## config.mk

```make
export PLATFORM = ihp-sg13g2
export DESIGN_NAME = inst_envelope
export DESIGN_NICKNAME = d
export VERILOG_FILES = /design/src/rtl/inst_envelope.sv
export SDC_FILE = /design/constraint.sdc
export NUM_CORES = 1
export LEC_CHECK = 0
export BUFFER_PORTS_ARGS = -buffer_cell sg13g2_buf_2
export CAP_MARGIN = 0
export CORE_ASPECT_RATIO = 1.75
export CORE_MARGIN = 18
export CORE_UTILIZATION = 40
export CTS_BUF_LIST = sg13g2_buf_4 sg13g2_buf_8
export DETAILED_ROUTE_END_ITERATION = 10
export PLACE_DENSITY = 0.67
export SYNTH_ARGS = -nofsm -noshare
export SYNTH_HDL_FRONTEND = slang
export SYNTH_SLANG_ARGS = --single-unit
```

## constraint.sdc

```tcl
create_clock -name clk -period 2.3 [get_ports clk]
set_clock_uncertainty 0.1 [all_clocks]
set_input_delay 0.23 -clock clk [delete_from_list [all_inputs] [get_ports clk]]
set_output_delay 0.23 -clock clk [all_outputs]
set_load 0.1 [all_outputs]
```

## src/rtl/inst_envelope.sv

```systemverilog
// inst_envelope: per-instrument trigger-loaded intensity with hold and per-frame decay
module inst_envelope #(
  parameter int INSTRUMENT_COUNT = 3,
  parameter int DECAY_SHIFT = 3,
  parameter int HOLD_FRAMES = 2,
  localparam int IW = (INSTRUMENT_COUNT > 1) ? $clog2(INSTRUMENT_COUNT) : 1
) (
  input  logic          clk,
  input  logic          rst_n,
  input  logic          frame_tick,
  input  logic          trig_valid,
  input  logic [IW-1:0] trig_inst,
  input  logic [6:0]    trig_velocity,
  output logic [7:0]    inst_intensity [INSTRUMENT_COUNT-1:0],
  output logic          busy,
  output logic          overrun
);
  typedef enum logic {IDLE, SCAN} state_t;
  state_t state, state_n;
  logic [IW-1:0] idx, idx_n;
  logic [3:0] hold [INSTRUMENT_COUNT-1:0];
  logic last, load, overrun_n;
  logic [7:0] cur, decayed;
  logic [8:0] dec;
  assign last = idx == IW'(INSTRUMENT_COUNT - 1);
  assign load = trig_valid && trig_velocity != 7'd0 && int'(trig_inst) < INSTRUMENT_COUNT;
  // one shared decay datapath, fed by the instrument currently under scan
  always_comb begin
    state_n = state == IDLE ? (frame_tick ? SCAN : IDLE) : (last ? IDLE : SCAN);
    idx_n = (state == SCAN && !last) ? idx + 1'b1 : '0;
    overrun_n = overrun || (state == SCAN && frame_tick);
    cur = inst_intensity[idx];
    dec = 9'(cur >> DECAY_SHIFT) + 9'd1;
    decayed = {1'b0, cur} > dec ? cur - dec[7:0] : 8'd0;
  end
  always_ff @(posedge clk or negedge rst_n)
    if (!rst_n) begin
      state <= IDLE;
      idx <= '0;
      busy <= 1'b0;
      overrun <= 1'b0;
    end else begin
      state <= state_n;
      idx <= idx_n;
      busy <= state_n == SCAN;
      overrun <= overrun_n;
    end
  // a trigger to the instrument being scanned takes priority and skips its decay
  always_ff @(posedge clk or negedge rst_n)
    if (!rst_n) begin
      for (int i = 0; i < INSTRUMENT_COUNT; i++) begin
        inst_intensity[i] <= '0;
        hold[i] <= '0;
      end
    end else begin
      for (int i = 0; i < INSTRUMENT_COUNT; i++)
        if (load && trig_inst == IW'(i)) begin
          inst_intensity[i] <= {trig_velocity, trig_velocity[6]};
          hold[i] <= 4'(HOLD_FRAMES);
        end else if (state == SCAN && idx == IW'(i)) begin
          if (hold[i] != 4'd0) hold[i] <= hold[i] - 4'd1;
          else inst_intensity[i] <= decayed;
        end
    end
endmodule

```

After elaboration in Yosys (flattened, before gate mapping). Index checks and enable logic that the tools add are counted.

Bits in registers: 40.

Add/sub/neg operators: 6. $lt $le $gt $ge: 3. Eq/ne operators: 7. Mux-type cells: 25. Reductions and logical operators: 30.

Operator list (count): two-way mux 8 bit (11); two-way mux 4 bit (9); binary-select mux 8 bit (select 2 bit) (1); AND reduction 2 bit (6); nonzero test 2 bit (6); nonzero test 4 bit (3); subtractor 4 x 1 -> 4 bit, second input constant (3); logical AND 1 bit (10); > comparator 8 x 6 -> 1 bit (1); subtractor 8 x 6 -> 8 bit (1); nonzero test 7 bit (1); adder 5 x 1 -> 6 bit, second input constant (1); != test 2 bit, second input constant (3); equality test 2 x 1 -> 1 bit, second input constant (2); equality test 2 bit, second input constant (2); zero test 2 bit (2); less-than comparator 2 x 3 -> 1 bit, second input constant (1); two-way mux 1 bit (3); adder 2 x 1 -> 2 bit, second input constant (1); less-than comparator 2 bit, second input constant (1); two-way mux 2 bit (1); zero test 1 bit (1); logical OR 1 bit (1).

Depth between registers and ports, before layout.
Depth in word-level cells: 8. Mapped depth: 12.

Worst setup path before layout. OpenSTA, ideal clock, no wires.

Path type: reg2reg. Start point: register inst_intensity[5] (netlist name). End point: register inst_intensity[3] (netlist name). Data arrival time: 1.597 ns. Slack: 0.474 ns. Cell stages (with the launch flop): 11. Path buffers: 2. Clock period less this slack: 1.826 ns. Cell sequence: dfrbpq_1 -> mux2_1 -> mux2_1 -> buf_1 -> nor3_1 -> o21ai_1 -> a221oi_1 -> nor2_2 -> buf_2 -> nand3_1 -> a22oi_1.

Word-level cells in the longest chain between the ends: 8. Elaborated cells between the ends (all ways): 9. Those cells by class: add/sub: 2; order compare: 1; mux: 6.

RTL lines: from (decl) (RTL line 14) `output logic [7:0] inst_intensity [INSTRUMENT_COUNT-1:0],`; from (signal, indexed assignment) (RTL line 58) `inst_intensity[i] <= {trig_velocity, trig_velocity[6]};`; from (signal, indexed assignment) (RTL line 62) `else inst_intensity[i] <= decayed;`; binary-select mux 8 bit (select 2 bit) * (RTL line 32) `cur = inst_intensity[idx];`; two-way mux 8 bit (implied by the code) * (RTL line 32); adder 5 x 1 -> 6 bit (RTL line 33) `dec = 9'(cur >> DECAY_SHIFT) + 9'd1;`; subtractor 8 x 6 -> 8 bit or > comparator 8 x 6 -> 1 bit (tied branches) (RTL line 34) `decayed = {1'b0, cur} > dec ? cur - dec[7:0] : 8'd0;`; two-way mux 8 bit * (RTL line 34); two-way mux 8 bit * (RTL line 61) `if (hold[i] != 4'd0) hold[i] <= hold[i] - 4'd1;`; two-way mux 8 bit * (RTL line 60) `end else if (state == SCAN && idx == IW'(i)) begin`; two-way mux 8 bit * (RTL line 57) `if (load && trig_inst == IW'(i)) begin`.

Mark *: on every way between the ends. The rest lies on a longest branch, timed or not. The select of a mux whose other input is x is not followed. A chain may end at the register's enable or synchronous reset.

Final worst setup path.
Start point: register idx[0]. End point: register inst_intensity[0] (netlist name).

Word-level cells in the longest chain between the ends: 8. Elaborated cells between the ends (all ways): 13. Those cells by class: add/sub: 2; order compare: 1; mux: 6; reduce/logical: 4.

RTL lines: from (decl) (RTL line 20) `logic [IW-1:0] idx, idx_n;`; from (signal assigned) (RTL line 44) `idx <= idx_n;`; binary-select mux 8 bit (select 2 bit) (RTL line 32); two-way mux 8 bit (implied by the code) (RTL line 32); adder 5 x 1 -> 6 bit (RTL line 33); subtractor 8 x 6 -> 8 bit or > comparator 8 x 6 -> 1 bit (tied branches) (RTL line 34); two-way mux 8 bit (RTL line 34); two-way mux 8 bit (RTL line 61); two-way mux 8 bit (RTL line 60); two-way mux 8 bit (RTL line 57).

Parallel ways exist; a longest one is shown, timed or not. The select of a mux whose other input is x is not followed.

==> reports/summary.md <==
The flow ran to the end, and the final reports show no timing, DRC or antenna violations. In the final design database the tool counted 374 nets. Based on the critical path, the design can be clocked at up to 0.4744 GHz.

After detailed routing, the average wire length per cell comes to 29.84 um. In this run the worst path has a maximum fanout of 8. The tools report the count of final hold-check violations as 0.

After filler insertion, the fill cell instance count of the layout stands at 719. The number of buffers created by CTS is 9, and the layout overhead on the synthesized area is 11.46%. Along the worst hold path, the cell count comes to 3. When the netlist entered floorplanning its net count stood at 320. The die outline width came out at 117.4 um.

STA classifies the critical path endpoint as a flop. Routability-driven placement finished with a final weighted congestion of 0.4871. Worst reg2reg path depth: 10. The minimum setup slack after placement is 0.2160 ns, and the number of cells on the critical path is 10. The tools report the via count of the first global-routing pass as 2405. The routed layout has 2529 vias.

The max-fanout violation count came out at 0. Once placement completed, the tool counted placed cells totaling 350. The top-level port count is 39, and the number of sinks on the clock net is 40. The run gives 0 as the final count of pins violating max slew.

The run gives 0.4558 as the utilization of the core after routing. In the layout the commonest cells are sg13g2_dfrbpq_1, sg13g2_buf_2, sg13g2_a21oi_1. The number of buffers and inverters on the critical path is 2. The clock slew seen by the registers of the worst setup and hold paths was 0.03 ns; the sum of routed wire length over all layers was 10710 um. Leaving out fill and tap cells, the most frequent cell in the layout is sg13g2_dfrbpq_1.

The root buffer cell chosen for the clock tree is sg13g2_buf_8. The critical path class is reg2reg. In this run the vertical extent of the chip is 178.5 um. The worst hold path belongs to the class in2reg.

The total global routing overflow is 0. The later pin in the worst-skew pair is clocked with a latency of 0.17 ns. Once the clock tree was built, the resizer swapped 0 gates to a different size. The run gives 29 as the count of different cell masters after synthesis. The standard cell with the maximum stage delay on the critical path was sg13g2_dfrbpq_1. Post-synthesis sequential area ratio: 0.4224. The synthesized design contains 40 register bits. The setup slack after layout is 0.1921 ns.

Setup repair after global routing left no endpoint under its margin. Input and output buffers added on the ports amount to 38. After detailed routing, the number of vias per cell comes to 7.045. The average footprint of a synthesized cell was 15.11 sq um. The clock period could shrink to 2.108 ns. For this run, the leading register cell type out of synthesis is sg13g2_dfrbpq_1. The effective utilization at floorplan was 0.4089; the share of cells above drive strength 1 was 0.1365. The logs give 0 for the hold-fix buffer count after cts and 0.8110 for the max-slew headroom at the worst pin. The final-layout setup total negative slack came out at 0 ns. The global router's overall resource usage is 0.07403. For the critical path required time, the log shows 2.24 ns. The worst-margin pin slew is 0.4738 ns. The number of well taps is 0. Number of antenna violations at the first check in global routing: 0. Summing every instance area after synthesis gives 0.004639 sq mm. The logs give 1 for the number of synthesis warnings and 0 for the count of buffers added by post-CTS timing repair for setup. Summed over all nets, the half-perimeter wirelength after detailed placement is 8679 um.

The critical path goes through buf_1 > mux2_1 > mux2_1 > o21ai_1 > a221oi_1 > and4_1 > nor2_2 > buf_1 > nand3_1 > a22oi_1. The die covers 0.02095 sq mm. The setup-violating endpoint count in the final report was 0. The kind of cell with the highest combined delay on the critical path is multiplexers. After detailed routing, the number of remaining DRC violations is 0. STA puts the critical path data arrival time at 2.04 ns. The biggest cell delay along the critical path works out to 0.25 ns. The share of the clock period used by the worst path after layout works out to 0.9165. For this block, the initial DRC count from the detailed router was 146.

The number of antenna diodes in the final layout is 0. The first global-routing pass estimated 16570 um of wire. Counting along the longest clock path gives a buffer depth of 2.

Entering global routing, the biggest net connects 9 pins. The number of standard cells in the final layout excluding fillers came out at 359. STA classifies the critical path startpoint as a flop. The number of max-cap violations is 0. The number of nets still failing antenna checks after routing was 0; the number of placement rows was 37. The iteration count of the initial detailed-routing pass is 4, and the number of H-tree levels is 3. In the synthesized netlist, the number of instances is 307.

The region available for standard cell placement spans 0.01135 sq mm. TritonCTS built the clock tree.
==> kinds of logic after synthesis <==
kind of cell,share of synthesized area
simple gates,0.2460
flops,0.4224
buf+inv,0.05476
compound gates,0.1907
xor+xnor,0.03129
mux,0.05476
==> worst paths after layout <==
check,slack [ns],endpoint,from
min in group asynchronous,0.35,inst_intensity[14],rst_n
max,0.19,inst_intensity[0],idx[0]
min,0.15,state,frame_tick
max reg2reg,0.19,inst_intensity[0],idx[0]
min reg2reg,0.19,overrun,overrun
max in group asynchronous,1.43,inst_intensity[1],rst_n
==> synthesized netlist by cell type, types with 10 or more instances <==
| cell | n | area share |
|---|---|---|
| sg13g2_dfrbpq_1 | 40 | 0.42 |
| sg13g2_a21oi_1 | 35 | 0.068 |
| sg13g2_o21ai_1 | 28 | 0.055 |
| sg13g2_nand2_1 | 23 | 0.036 |
| sg13g2_nor3_1 | 21 | 0.041 |
| sg13g2_a22oi_1 | 19 | 0.044 |
| sg13g2_nand3_1 | 16 | 0.031 |
| sg13g2_nor2_1 | 15 | 0.023 |
| sg13g2_inv_1 | 14 | 0.016 |
| sg13g2_mux2_1 | 14 | 0.055 |
| sg13g2_and3_1 | 12 | 0.033 |
| sg13g2_xnor2_1 | 10 | 0.031 |
==> worst register-to-register path, stage by stage (launching register included) <==
cell             delay, ns
sg13g2_dfrbpq_1       0.25
sg13g2_buf_1          0.19
sg13g2_mux2_1         0.21
sg13g2_mux2_1         0.22
sg13g2_o21ai_1        0.16
sg13g2_a221oi_1       0.16
sg13g2_and4_1         0.14
sg13g2_nor2_2         0.12
sg13g2_buf_1          0.19
sg13g2_nand3_1        0.11
sg13g2_a22oi_1        0.11
==> stage by stage <==
stage	area (sq um)	hold slack, ns
floorplan	4639	0.1767
CTS	5171	0.1453
finish	5171	0.1538
detailed placement	4959	0.1794
global placement	4959	0.1721
global route	5171	0.1445
==> metal layers <==
layer | up-vias | track usage | routed length (um)
Metal1 | 1248 | - | -
Metal3 | 108 | 0.08730 | 3842
Metal4 | 0 | 0.006002 | 833
Metal5 | - | 0 | 0
Metal2 | 1173 | 0.2230 | 6036
==> state kept, by name, summed over array words and instances, names as in the netlist <==
signal / count
state: 1
idx: 2
overrun: 1
hold: 12
inst_intensity: 24
==> layout make-up <==
cell class	instances	area, sq um	share of cell area
Sequential cell	40	1960	0.3789
Clock buffer	9	212.3	0.04105
Multi-Input combinational cell	237	2426	0.4691
Inverter	14	76.20	0.01474
Timing Repair Buffer	59	497.1	0.09614
Power is left out: the tool's default activity adds up to more than one toggle a clock period on the data nets, which glitch-free logic cannot reach.
